--- src/rtl/angle_avg_pkg.sv ---
// Shared Q16.16 fixed-point definitions and sign-magnitude <-> two's complement helpers
// for the angle pipeline (arcsin stage, averager, qadd/qmulti family).
package angle_avg_pkg;

  localparam int          Q_FRAC  = 16;
  localparam logic [31:0] Q_ONE   = 32'h0001_0000;
  localparam logic [31:0] Q_DEG90 = 32'h005A_0000;
  localparam int          Q_SIGN  = 31;
  localparam int          TC_W    = 33;

  typedef enum logic {
    ST_FILL,
    ST_RUN
  } state_t;

  // Negative zero maps to plain zero because -0 == 0 in two's complement.
  function automatic logic signed [TC_W-1:0] sm_to_tc(input logic [31:0] v);
    logic signed [TC_W-1:0] mag;
    mag = {2'b00, v[Q_SIGN-1:0]};
    return v[Q_SIGN] ? -mag : mag;
  endfunction

  // Only strictly negative inputs set the sign bit, so zero never comes out as 0x8000_0000.
  function automatic logic [31:0] tc_to_sm(input logic signed [TC_W-1:0] v);
    logic signed [TC_W-1:0] mag;
    mag = v[TC_W-1] ? -v : v;
    return {v[TC_W-1], mag[Q_SIGN-1:0]};
  endfunction

endpackage

--- src/rtl/angle_avg_ring.sv ---
// Circular window buffer: presents the entry at wr_ptr (the oldest sample once full)
// before that slot is overwritten by the incoming sample.
module angle_avg_ring
  import angle_avg_pkg::*;
#(
  parameter int DEPTH_LOG2 = 3
) (
  input  logic                   clk,
  input  logic                   rst,
  input  logic                   clear,
  input  logic                   wr_en,
  input  logic signed [TC_W-1:0] wr_data,
  output logic signed [TC_W-1:0] old
);

  localparam int N = 1 << DEPTH_LOG2;

  logic signed [TC_W-1:0] mem [N];
  logic [DEPTH_LOG2-1:0]  wr_ptr;

  // Pointer width equals log2(N), so the increment wraps mod N for free.
  always_ff @(posedge clk) begin
    if (rst || clear) begin
      wr_ptr <= '0;
    end else if (wr_en) begin
      wr_ptr <= wr_ptr + 1'b1;
    end
  end

  // NOTE: storage is deliberately not reset; stale entries are never read while count < N.
  always_ff @(posedge clk) begin
    if (wr_en) begin
      mem[wr_ptr] <= wr_data;
    end
  end

  assign old = mem[wr_ptr];

endmodule

--- src/rtl/angle_avg.sv ---
// Sliding-window mean of the last 2^DEPTH_LOG2 Q16.16 angles, captured on rising edges
// of the producer's level valid; result is emitted one cycle after each full-window capture.
module angle_avg
  import angle_avg_pkg::*;
#(
  parameter int DEPTH_LOG2 = 3
) (
  input  logic        clk,
  input  logic        rst,
  input  logic        in_valid,
  input  logic [31:0] in_xita,
  input  logic        flush,
  output logic        out_valid,
  output logic [31:0] out_xita,
  output logic        out_full
);

  localparam int                SUM_W    = TC_W + DEPTH_LOG2;
  localparam logic [DEPTH_LOG2:0] FULL_CNT = {1'b1, {DEPTH_LOG2{1'b0}}};

  state_t                  state;
  logic                    in_valid_prev;
  logic                    cap;
  logic                    wr_en;
  logic                    pending;
  logic [DEPTH_LOG2:0]     count;
  logic [DEPTH_LOG2:0]     count_next;
  logic signed [SUM_W-1:0] sum;
  logic signed [SUM_W-1:0] sum_next;
  logic signed [SUM_W-1:0] sum_shr;
  logic signed [TC_W-1:0]  sample;
  logic signed [TC_W-1:0]  ring_old;
  logic signed [TC_W-1:0]  old;
  logic signed [TC_W-1:0]  avg;

  assign wr_en = cap & ~flush & ~rst;

  angle_avg_ring #(
    .DEPTH_LOG2(DEPTH_LOG2)
  ) u_ring (
    .clk    (clk),
    .rst    (rst),
    .clear  (flush),
    .wr_en  (wr_en),
    .wr_data(sample),
    .old    (ring_old)
  );

  always_comb begin
    state      = (count == FULL_CNT) ? ST_RUN : ST_FILL;
    cap        = in_valid & ~in_valid_prev;
    sample     = sm_to_tc(in_xita);
    // During FILL the slot under wr_ptr holds nothing that belongs to the window.
    old        = (state == ST_RUN) ? ring_old : '0;
    sum_next   = sum + SUM_W'(sample) - SUM_W'(old);
    count_next = (state == ST_RUN) ? count : count + 1'b1;
    sum_shr    = sum >>> DEPTH_LOG2;
    avg        = sum_shr[TC_W-1:0];
  end

  // NOTE: every register here uses non-blocking assignment so all state advances on the same edge.
  always_ff @(posedge clk) begin
    if (rst) begin
      in_valid_prev <= 1'b0;
      count         <= '0;
      sum           <= '0;
      pending       <= 1'b0;
      out_valid     <= 1'b0;
      out_xita      <= '0;
      out_full      <= 1'b0;
    end else begin
      in_valid_prev <= in_valid;
      if (flush) begin
        count     <= '0;
        sum       <= '0;
        pending   <= 1'b0;
        out_valid <= 1'b0;
        out_full  <= 1'b0;
      end else begin
        out_full  <= (state == ST_RUN);
        out_valid <= pending;
        if (pending) begin
          out_xita <= tc_to_sm(avg);
        end
        pending <= cap && (count_next == FULL_CNT);
        if (cap) begin
          sum   <= sum_next;
          count <= count_next;
        end
      end
    end
  end

endmodule
--- config.mk ---
export PLATFORM = asap7
export DESIGN_NAME = angle_avg
export DESIGN_NICKNAME = d
export VERILOG_FILES = /design/src/rtl/angle_avg_pkg.sv /design/src/rtl/angle_avg_ring.sv /design/src/rtl/angle_avg.sv
export SDC_FILE = /design/constraint.sdc
export NUM_CORES = 1
export LEC_CHECK = 0
export BUFFER_PORTS_ARGS = -buffer_cell BUFx2_ASAP7_75t_R
export CORE_AREA = 1 1 29.5 29.7
export CORNER = TC
export CTS_CLUSTER_SIZE = 10
export DETAILED_ROUTE_END_ITERATION = 12
export DIE_AREA = 0 0 30.5 30.7
export HOLD_SLACK_MARGIN = 2.0
export PLACE_DENSITY_LB_ADDON = 0.1
export SYNTH_ARGS = -nofsm -noshare
export SYNTH_HDL_FRONTEND = slang
export SYNTH_SLANG_ARGS = --single-unit
--- constraint.sdc ---
# times in ps, capacitances in fF
create_clock -name clk -period 1225 [get_ports clk]
set_input_delay 61.25 -clock clk [delete_from_list [all_inputs] [get_ports clk]]
set_output_delay 61.25 -clock clk [all_outputs]
set_load 10 [all_outputs]
==> summary.md, run 1 <==
| Metric | Value |
|---|---|
| Largest net degree at the start of global routing | 85 |
| Cell area after synthesis | 281 µm² |
| Root Driver | BUFx8 |
| Post-synthesis xor/xnor area fraction | 7.07% |
| Final Worst Setup Slack | 367 ps |
| Hold depth | 3 |
| Adder-Cell Fraction of Synth Area | between 3 and 4% |
| Total power | 985 µW |
| Final Skew | 12.1 ps |
| Post-synthesis sequential area ratio | about a third |
| Hold Vio Cnt, Final | 0 |
| Asr flop ratio synth | 0% |
| PortBufs | 69 |
| Total negative slack | 0 ps |
| Hold Path Sink | in_valid_prev |
| R2R setup slack | 397 ps |
| Synth Flop Type | DFFHQNx1 |
| Share of cells above drive strength 1 | around 39% |
| Req. time, crit path | between 1000 and 1500 ps |
| Via/cell ratio | 7.44 |
| Drt wl/cell | about 2.6 µm |
| Post-layout min period | 858 ps |
| Critical path type | input port to flop |
| Largest family of logic cells by synthesized area | simple AND/OR/NAND/NOR gates |
| Total CTS buffers | 39 |
| Die X | 30.5 µm |
| Post-place setup slack | 271 ps |
| Core box area | 814 µm² |
| Worst-case vdd ir drop | 0.00107 V |
| Initial DRC count | 323 |
| Post-synthesis simple-gate area fraction | about 24% |
| Crit path max fanout | 16 |
| Final Cycle Share | 70.0% |
| Net count, final | 2329 |
| Leakage | approximately 0.29 µW |
| CTS tree | done |
| M4 wire len | around 380 µm |
| All-Layer GR Usage | 8.25% |
| #FFs+latches synth | 338 |
| Die Y | 30.7 µm |
| Worst setup SP type | input port |
| Worst Setup End Kind | flop |
| CP most frequent cell | OR3x1 |
| RSZ-0062 raised after global routing | no |
| Worst hold path type | input port to flop |
| Global route overflow | 0 |
| H-tree depth | 2 |
| Total I/O pin count | 70 |
| DRT Pass-1 Iters | 4 |
| Half-perimeter wire length after placement | 4110 µm |
| Synth Area per Inst | between 0.1 and 0.15 µm² |
| Fmax | 1.17 GHz |
| Syn. warnings | 1 |
| CTS resizes | 0 |
| Synthesized netlist cell count | between 2000 and 2500 |
| Slowest-stage cell, CP | FAx1 |
| RD Place Congestion | between 0.5 and 0.6 |
| Commonest cells in the netlist | NAND2x1, DFFHQNx1, OA21x2, INVx1, OA211x2 |
| Antenna Diode Count | 0 |
| Die area | 936 µm² |
| Status | complete, no violations |
| Post-CTS Repair Setup Buffers | 0 |
| Mapped Nets | 2338 |
| Initial core utilization | 34.5% |
| Vias | 18800 |
| Hold path start | in_valid |
| Most frequent cell after synthesis | NAND2x1 |
| CP Cell Sequence | BUFx2 > OR5x1 > OR4x1 > OR4x1 > OR3x1 > OR3x1 > OR3x1 > OR4x1 > OA21x2 > INVx1 > FAx1 > XNOR2x2 > NAND2x1 > INVx1 > AND5x1 > AND2x2 > AO22x1 > AO21x1 > OA21x2 > OR3x1 |
| Leading area contributor after synthesis | DFFHQNx1 |
| First-pass GRT wire length | 9680 µm |
| Number of global-route vias before repair | 16700 |
| Compound-Gate Fraction of Synth Area | 22.4% |
| Std cell rows | 106 |
| Drt drc | 0 |
| Hold_buf cts | 2 |
| Largest buffer count on any clock path | 3 |
| ANT nets after route | 0 |
| M2 wire length | 3100 µm |
| Final Non-Filler Cells | 2532 |
| M3 wire length | approximately 2900 µm |
| P&R area growth vs syn | 6.47% |
| Sink Count | approximately 340 |
| Synth top area share | a little over a third |
| Routed Wire Length | about 6500 µm |
| FF-to-FF path depth | 15 |
| Synth cell types | 34 |
| Worst-Skew Late Latency | 97 ps |
| Max cap viols | 0 |
| Dpl cells | 2481 |
| Filler Cells Inserted | just under 4000 |
| Slew @ Worst Pin | 277 ps |
| Worst EP arrival | 933 ps |
| Clock-pin transition on the worst setup and hold timing paths | 11 ps |
| Max Used Layer | M5 |
| Synth top area cells | DFFHQNx1, NAND2x1, OA21x2 |
| Pwr dens | approximately 3300 nW/µm² |
| Slew margin rel. | 13.3% |
| Critical R2R Capture | sum[22] |
| Critical path's largest stage delay | 131 ps |
| Fin. max-slew vios | 0 |
| Finish-stage setup viols | 0 |
## final cells by class
cell class / count / area [µm²] / share of cell area (%)
multi-input combinational: 1547 / 162 / 54.1
timing repair buffer: 90 / 7.42 / 2.48
inverter: 242 / 10.6 / 3.54
sequential: 338 / 98.6 / 32.9
clock buffer: 47 / 12.7 / 4.22
clock inverter: 2 / 0.525 / 0.175
tap: 266 / 7.76 / 2.59
## logic make-up after synthesis
| logic type | count (synthesis) |
|---|---|
| AOI/OAI and AO/OA | 589 |
| DFF | 338 |
| xor gates and xnor gates | 124 |
| adders and majority gates | 65 |
| and+or+nand+nor | 769 |
| buffers and inverters | 382 |
## report_power, final
part           total, µW  switching (µW)  internal, µW
registers            380            18.6           361
clock network        354             138           216
logic                252             113           139
total                985             269           716
## cells in the final DEF, fill, tap and decap left out, drive strengths merged, types with 15 or more instances in the layout
cell	synthesis	routed
NAND2	460	460
DFFHQN	338	338
OA21	290	290
INV	242	243
OA211	180	180
BUF	140	137
OR3	103	103
AND2	90	90
AO21	76	76
XOR2	62	62
XNOR2	62	62
AND3	51	51
FA	35	35
MAJ	30	30
NOR2	21	21
OAI21	15	15
## layer usage
metal / global-route usage, % / vias up
M4: 1.67 / 85
M2: 21.8 / 10700
M5: 1.41 / 0
M1: - / 7390
M6: 0 / 0
M3: 15.3 / 674
M7: 0 / -
## critical path, delay by kind of cell
family | cells | cell delay, ps
AO/OA/AOI/OAI | 4 | 109
XOR/XNOR | 1 | 52
adder cells (fa/ha/maj) | 1 | 131
buffers and inverters | 3 | 96
AND/OR/NAND/NOR | 11 | 471
## through the flow
step	instance area, µm²	utilization, %	hold slack, ps
after floorplan	281	-	50.7
after global placement	286	35.1	53.4
after detailed placement	286	35.1	54.0
after CTS	300	36.8	3.42
after global routing	300	36.8	5.80
final	300	36.8	11.8
## sequential cells by signal, indices dropped and copies added (netlist names), named ones only
register	flops
u_ring.wr_ptr	3
pending	1
out_full	1
count	4
in_valid_prev	1
u_ring.mem	256
sum	36
out_xita	32
out_valid	1
## worst max-delay path by stage
stage	start	slack, ps	depth (start not counted)	end
floorplan	in_xita[1]	386	20	sum[35]
global placement	in_xita[0]	274	20	sum[35]
detailed placement	in_xita[0]	271	20	sum[35]
CTS	in_xita[0]	373	20	sum[35]
global route	in_xita[0]	336	20	sum[35]
finish	in_xita[0]	367	20	sum[35]
Note: power is estimated with default switching activity, not from simulation.
==> run 2, diff against run 1 <==
- ABC_AREA: default -> 1
- clock period: 1225 -> 700 ps (I/O delays scaled with it)
==> summary.md, run 2 <==
| Metric | Value |
|---|---|
| Worst setup SP type | flop |
| Global route overflow | 0 (unchanged) |
| Total negative slack | 0 ps (unchanged) |
| Synth cell types | 36 (+5.9%) |
| H-tree depth | 2 (unchanged) |
| Leakage | 0.284 µW (-0.80%) |
| P&R area growth vs syn | 7.56% |
| PortBufs | 69 (unchanged) |
| Register area | 98.6 µm² (about the same) |
| CP most frequent cell | AO21x1 |
| Post-synthesis xor/xnor area fraction | 6.75% (-0.32 points) |
| Drt drc | 0 (unchanged) |
| Via/cell ratio | 7.52 (+1.1%) |
| RD Place Congestion | 0.561 (+0.95%) |
| Root Driver | BUFx8 |
| Post-CTS Repair Setup Buffers | 0 (unchanged) |
| Most frequent cell after synthesis | AO21x1 |
| CP Cell Sequence | BUFx10 > BUFx3 > AO21x1 > AO21x1 > AO21x1 > AO21x1 > FAx1 > XNOR2x2 > AO21x1 > AO21x1 > AO21x1 > AND2x2 > OR4x1 > INVx1 > OAI21x1 > AOI21x1 > AOI21x1 |
| Post-layout min period | 665 ps |
| Fin. max-slew vios | 0 (unchanged) |
| Pwr dens | 6020 nW/µm² (+83%) |
| Routed Wire Length | 7180 µm (+11%) |
| ANT nets after route | 0 (unchanged) |
| Most frequent cells in the layout | AO21x1, DFFHQNx1, AND2x2 |
| Worst-case vdd ir drop | 0.00217 V (+100%) |
| Asr flop ratio synth | 0% (unchanged) |
| Top reg by flops | u_ring.mem |
| Post-synthesis simple-gate area fraction | 16.3% (-7.9 points) |
| Critical path type | flop to flop |
| Largest regs | u_ring.mem x256, sum x36, out_xita x32 |
| Vias | 19200 (+2.1%) |
| Worst Setup End Kind | flop |
| Final Worst Setup Slack | 35.4 ps (-332 ps) |
| CP Buf/Inv Count | 3 (unchanged) |
| Die area | 936 µm² (unchanged) |
| Half-perimeter wire length after placement | 4940 µm (+20%) |
| Total I/O pin count | 70 (unchanged) |
| Synthesized netlist cell count | 2253 (-0.62%) |
| #FFs+latches synth | 338 (unchanged) |
| Net count, final | 2353 (+1.0%) |
| Slew @ Worst Pin | 239 ps (-38.3 ps) |
| Most common cell after layout, fill and taps aside | AO21x1 |
| Slowest-stage cell, CP | DFFHQNx3 |
| Final Cycle Share | approximately 95% |
| Crit-path leading delay family | compound AO/OA/AOI/OAI gates |
| Largest net degree at the start of global routing | 65 (-24%) |
| Post-place setup slack | 18.1 ps (-253 ps) |
| Critical path's largest stage delay | 75 ps (-56 ps) |
| Max FFs per register | 256 (unchanged) |
| Core box area | 814 µm² (unchanged) |
| Number of global-route vias before repair | 17500 (+4.9%) |
| Post-synthesis sequential area ratio | 35.1% (+0.076 points) |
| Initial DRC count | 289 (-11%) |
| Worst EP arrival | 748 ps (-185 ps) |
| Synth top area share | 35.1% (+0.076 points) |
| Fmax | 1.50 GHz |
| RSZ-0062 raised after global routing | no |
| Initial core utilization | 34.5% (-0.075 points) |
| All-Layer GR Usage | 9.20% (+0.95 points) |
| Largest buffer count on any clock path | 3 (unchanged) |
| Largest family of logic cells by synthesized area | compound AO/OA/AOI/OAI gates |
| Compound-Gate Fraction of Synth Area | 33.0% (+11 points) |
| DRT Pass-1 Iters | 4 (unchanged) |
| Synth Area per Inst | 0.125 µm² (+0.40%) |
| Synth Flop Type | DFFHQNx1 |
| CTS resizes | 0 (unchanged) |
| Synth top area cells | DFFHQNx1, AO21x1, AOI21x1 |
| Std cell rows | 106 (unchanged) |
| Syn. warnings | 1 (unchanged) |
| Worst hold path type | input port to flop |
| Mapped Nets | 2324 (-0.60%) |
| Cell area after synthesis | 281 µm² (-0.22%) |
| Status | complete, no violations |
| Die X | 30.5 µm (unchanged) |
| Req. time, crit path | 783 ps (-517 ps) |
| Crit path max fanout | 59 (+43) |
| Die Y | 30.7 µm (unchanged) |
| Max cap viols | 0 (unchanged) |
| Finish-stage setup viols | 0 (unchanged) |
| Adder-Cell Fraction of Synth Area | 2.59% (-1.3 points) |
| CTS tree | done |
| First-pass GRT wire length | 10600 µm (+9.3%) |
| Multi-input logic area | 165 µm² (+1.6%) |
| Filler Cells Inserted | 4016 (+1.8%) |
| Slew margin rel. | 25.3% (+12 points) |
| Sink Count | 338 (unchanged) |
| Hold Vio Cnt, Final | 0 (unchanged) |
| Worst-Skew Late Latency | 96 ps (about the same) |
| Drt wl/cell | 2.81 µm (+9.8%) |
| Final Skew | 10.5 ps (-1.66 ps) |
| Leading area contributor after synthesis | DFFHQNx1 |
| Total CTS buffers | 39 (unchanged) |
| Clock-pin transition on the worst setup and hold timing paths | 13 ps (+2 ps) |
| Antenna Diode Count | 0 (unchanged) |
| Share of cells above drive strength 1 | 27.7% (-11 points) |
| Commonest cells in the netlist | AO21x1, DFFHQNx1, AND2x2, AOI21x1, INVx1 |
-- run 2: cell types whose count changed in the layout (fill, tap and decap cells not counted), sizes merged, moves of 44 or more --
cell   change
NOR2     +133
OR3       -87
AO21     +485
NAND2    -409
AOI21    +243
OA211    -178
OAI21     +44
AND2     +168
OA21     -225
INV       -71
-- run 2: worst paths after layout --
kind                    startpoint           endpoint  slack, ps  cells past startpoint
setup / recovery              flop            sum[35]         35                     17
hold / removal         in_xita[29]  u_ring.mem[3][29]          7                      3
setup reg to reg              flop            sum[35]         35                     17
hold reg to reg   u_ring.mem[0][1]   u_ring.mem[0][1]         64                      2
-- run 2: logic make-up after synthesis --
| kind of cell | Yosys count |
|---|---|
| AO/OA/AOI/OAI | 941 |
| XOR/XNOR | 118 |
| adder cells (fa/ha/maj) | 36 |
| buffers and inverters | 305 |
| flip-flops | 338 |
| AND/OR/NAND/NOR | 515 |
-- run 2: what timing repair did --
item,CTS,global route
hold buffers,10,0
setup endpoints to repair,0,0
endpoints found under the hold margin,24,0
-- run 2: tightest hold or removal path, cell delays in order --
cell and delay, ps:
BUFx2 17, XNOR2x2 46, AOI21x1 15
-- run 2: power breakdown --
part	internal (µW)	switching, µW	total [µW]
Sequential	637	26.6	663
Clock	379	240	619
Combinational	260	274	535
Total	1280	541	1820
-- run 2: cell type report --
type	instances	area share, %
inverters	171	2.54
clock buffers	48	4.21
repair buffers	122	3.35
well taps	266	2.57
clock inverters	2	0.174
multi-input cells	1610	54.5
flip-flops and latches	338	32.7
-- run 2: layer usage --
| metal | share of wire [%] | routed length [µm] | up-vias | track usage [%] |
|---|---|---|---|---|
| M7 | 0 | 0 | - | 0 |
| M6 | 0 | 0 | 0 | 0 |
| M5 | 1.5 | 107 | 2 | 1.23 |
| M4 | 7.9 | 569 | 88 | 2.58 |
| M3 | 46 | 3300 | 810 | 17.7 |
| M2 | 45 | 3210 | 10900 | 23.2 |
| M1 | - | - | 7461 | - |
-- run 2: per-stage QoR --
stage               instances  utilization (%)  power [µW]  hold slack [ps]  cell area [µm²]
finish                   2557             37.1        1820             7.31              302
global route             2557             37.1        1880             2.73              302
CTS                      2557             37.1        1830             2.20              302
detailed placement       2497             35.4        1210             60.4              288
global placement         2497             35.4        1210             59.9              288
floorplan                2253                -        1140             42.0              281
==> run 3, diff against run 2 <==
- PLACE_DENSITY_LB_ADDON: 0.1 -> 0.08
==> summary.md, run 3 (synthesized netlist as in run 2, its figures left out) <==
| Metric | Value |
|---|---|
| Filler Cells Inserted | 3941 (-1.9%) |
| PortBufs | 69 (unchanged) |
| Pwr dens | 6030 nW/µm² (+0.14%) |
| Max cap viols | 0 (unchanged) |
| Critical path's largest stage delay | 80 ps (+5 ps) |
| Finish-stage setup viols | 0 (unchanged) |
| Seq pwr share | 36.4% (about the same) |
| Worst-case vdd ir drop | 0.00189 V (-13%) |
| Worst hold path type | input port to flop |
| Slowest-stage cell, CP | DFFHQNx3 |
| Cell Int Power | 1280 µW (about the same) |
| Antenna Diode Count | 0 (unchanged) |
| Core box area | 814 µm² (unchanged) |
| Sw power | 543 µW (+0.31%) |
| M3 usage | 18.1% (+0.32 points) |
| Final Non-Filler Cells | 2555 (-0.078%) |
| Total negative slack | 0 ps (unchanged) |
| Fmax | 1.50 GHz (about the same) |
| Final Skew | 9.38 ps (-1.08 ps) |
| Register area | 98.6 µm² (unchanged) |
| Req. time, crit path | 783 ps (about the same) |
| Most frequent cells in the layout | AO21x1, DFFHQNx1, AND2x2 |
| Crit-path leading delay family | compound AO/OA/AOI/OAI gates |
| CP Buf/Inv Count | 4 (+1) |
| Total power | 1820 µW (about the same) |
| Share of total power in combinational logic | 29.3% (about the same) |
| CP Cell Sequence | INVx3 > BUFx10 > BUFx3 > AO21x1 > AO21x1 > AO21x1 > AO21x1 > FAx1 > XNOR2x2 > AND2x2 > AO21x1 > AO21x1 > AND2x2 > OR4x1 > INVx1 > OAI21x1 > AOI21x1 > AOI21x1 |
| ANT nets after route | 0 (unchanged) |
| Final Worst Setup Slack | 34.9 ps (-0.559 ps) |
| Largest regs | u_ring.mem x256, sum x36, out_xita x32 |
| P&R area growth vs syn | 7.49% (about the same) |
| Post-layout min period | 665 ps (+0.559 ps) |
| Die area | 936 µm² (unchanged) |
| Drt wl/cell | 2.87 µm (+2.1%) |
| Dpl cells | 2495 (-0.080%) |
| RSZ-0062 raised after global routing | no |
| Critical path type | flop to flop |
| Die X | 30.5 µm (unchanged) |
| H-tree depth | 2 (unchanged) |
| Hold Vio Cnt, Final | 0 (unchanged) |
| Clock share of power | 34.2% (about the same) |
| CP most frequent cell | AO21x1 |
| Max FFs per register | 256 (unchanged) |
| Final Cycle Share | 95.0% (about the same) |
| Leakage | 0.284 µW (-0.18%) |
| Half-perimeter wire length after placement | 4890 µm (-1.1%) |
| Most common cell after layout, fill and taps aside | AO21x1 |
| Share of cells above drive strength 1 | 27.7% (-0.063 points) |
| Via/cell ratio | 7.58 (+0.75%) |
| Global route overflow | 0 (unchanged) |
| Number of global-route vias before repair | 17500 (-0.46%) |
| Fin. max-slew vios | 0 (unchanged) |
| Clock-pin transition on the worst setup and hold timing paths | 11 ps (-2 ps) |
| Initial DRC count | 338 (+17%) |
| Post-place setup slack | 15.3 ps (-2.83 ps) |
| Worst-Skew Late Latency | 95 ps (about the same) |
| Routed Wire Length | 7330 µm (+2.0%) |
| Drt drc | 0 (unchanged) |
| Root Driver | BUFx8 |
| All-Layer GR Usage | 9.37% (+0.17 points) |
| Worst setup SP type | flop |
| Largest buffer count on any clock path | 3 (unchanged) |
| GR Layer Usage M2 | 24.6% (+1.3 points) |
| Worst Setup End Kind | flop |
| Post-CTS Repair Setup Buffers | 0 (unchanged) |
| Status | complete, no violations |
| Total I/O pin count | 70 (unchanged) |
| Sink Count | 338 (unchanged) |
| Slew @ Worst Pin | 238 ps (-1.06 ps) |
| M4 Use GR | 1.67% (-0.91 points) |
| DRT Pass-1 Iters | 4 (unchanged) |
| Slew margin rel. | 25.6% (+0.33 points) |
| Top reg by flops | u_ring.mem |
| CTS resizes | 0 (unchanged) |
| RD Place Congestion | 0.577 (+2.9%) |
| Die Y | 30.7 µm (unchanged) |
| Vias | 19400 (+0.68%) |
| Total CTS buffers | 39 (unchanged) |
| Std cell rows | 106 (unchanged) |
| CTS tree | done |
| Initial core utilization | 34.5% (unchanged) |
| Hold_buf cts | 10 (unchanged) |
| First-pass GRT wire length | 10700 µm (+1.5%) |
| Net count, final | 2351 (-0.085%) |
| Sw Share | 29.8% (+0.066 points) |
| Most Crowded Layer GR | M2 |
| Largest net degree at the start of global routing | 58 (-11%) |
| Multi-input logic area | 165 µm² (unchanged) |
| Crit path max fanout | 57 (-3.4%) |
| Worst EP arrival | 748 ps (about the same) |
==> run 3: power groups by stage <==
stage                     combinational [µW]  clock, µW  sequential [µW]
after global routing                     562        654              665
after CTS                                538        633              663
after floorplan                          472          0              673
final                                    534        622              663
after detailed placement                 536          0              677
after global placement                   535          0              676
==> run 3: worst min-delay path: stages <==
cell and delay [ps]:
BUFx2 16, XOR2x2 46, AOI21x1 15
==> run 3: cell type report <==
type	count	share of cell area, %
multi-input combinational	1610	54.5
sequential	338	32.7
clock buffer	48	4.22
timing repair buffer	120	3.29
tap	266	2.57
inverter	171	2.54
clock inverter	2	0.174
==> run 3: worst paths after layout <==
check	startpoint	endpoint	slack (ps)	cells past startpoint
max	flop	sum[35]	35	18
min reg2reg	u_ring.mem[0][1]	u_ring.mem[0][1]	64	2
min	in_xita[12]	u_ring.mem[4][12]	9	3
max reg2reg	flop	sum[35]	35	18
==> run 3: per-stage QoR <==
step           hold slack, ps  util [%]  cell area (µm²)
3_5_place_dp             60.2      35.3              288
5_1_grt                  3.50      37.1              302
3_3_place_gp             60.1      35.3              288
2_1_floorplan            42.0         -              281
4_1_cts                  2.41      37.1              302
6_report                 8.53      37.1              302
==> run 3: routing by layer <==
| layer | wire [µm] | up-vias | share of wire (%) |
|---|---|---|---|
| M1 | - | 7457 | - |
| M2 | 3390 | 11000 | 46 |
| M3 | 3350 | 845 | 46 |
| M4 | 480 | 87 | 6.6 |
| M5 | 107 | 0 | 1.5 |
| M6 | 0 | 0 | 0 |
| M7 | 0 | - | 0 |
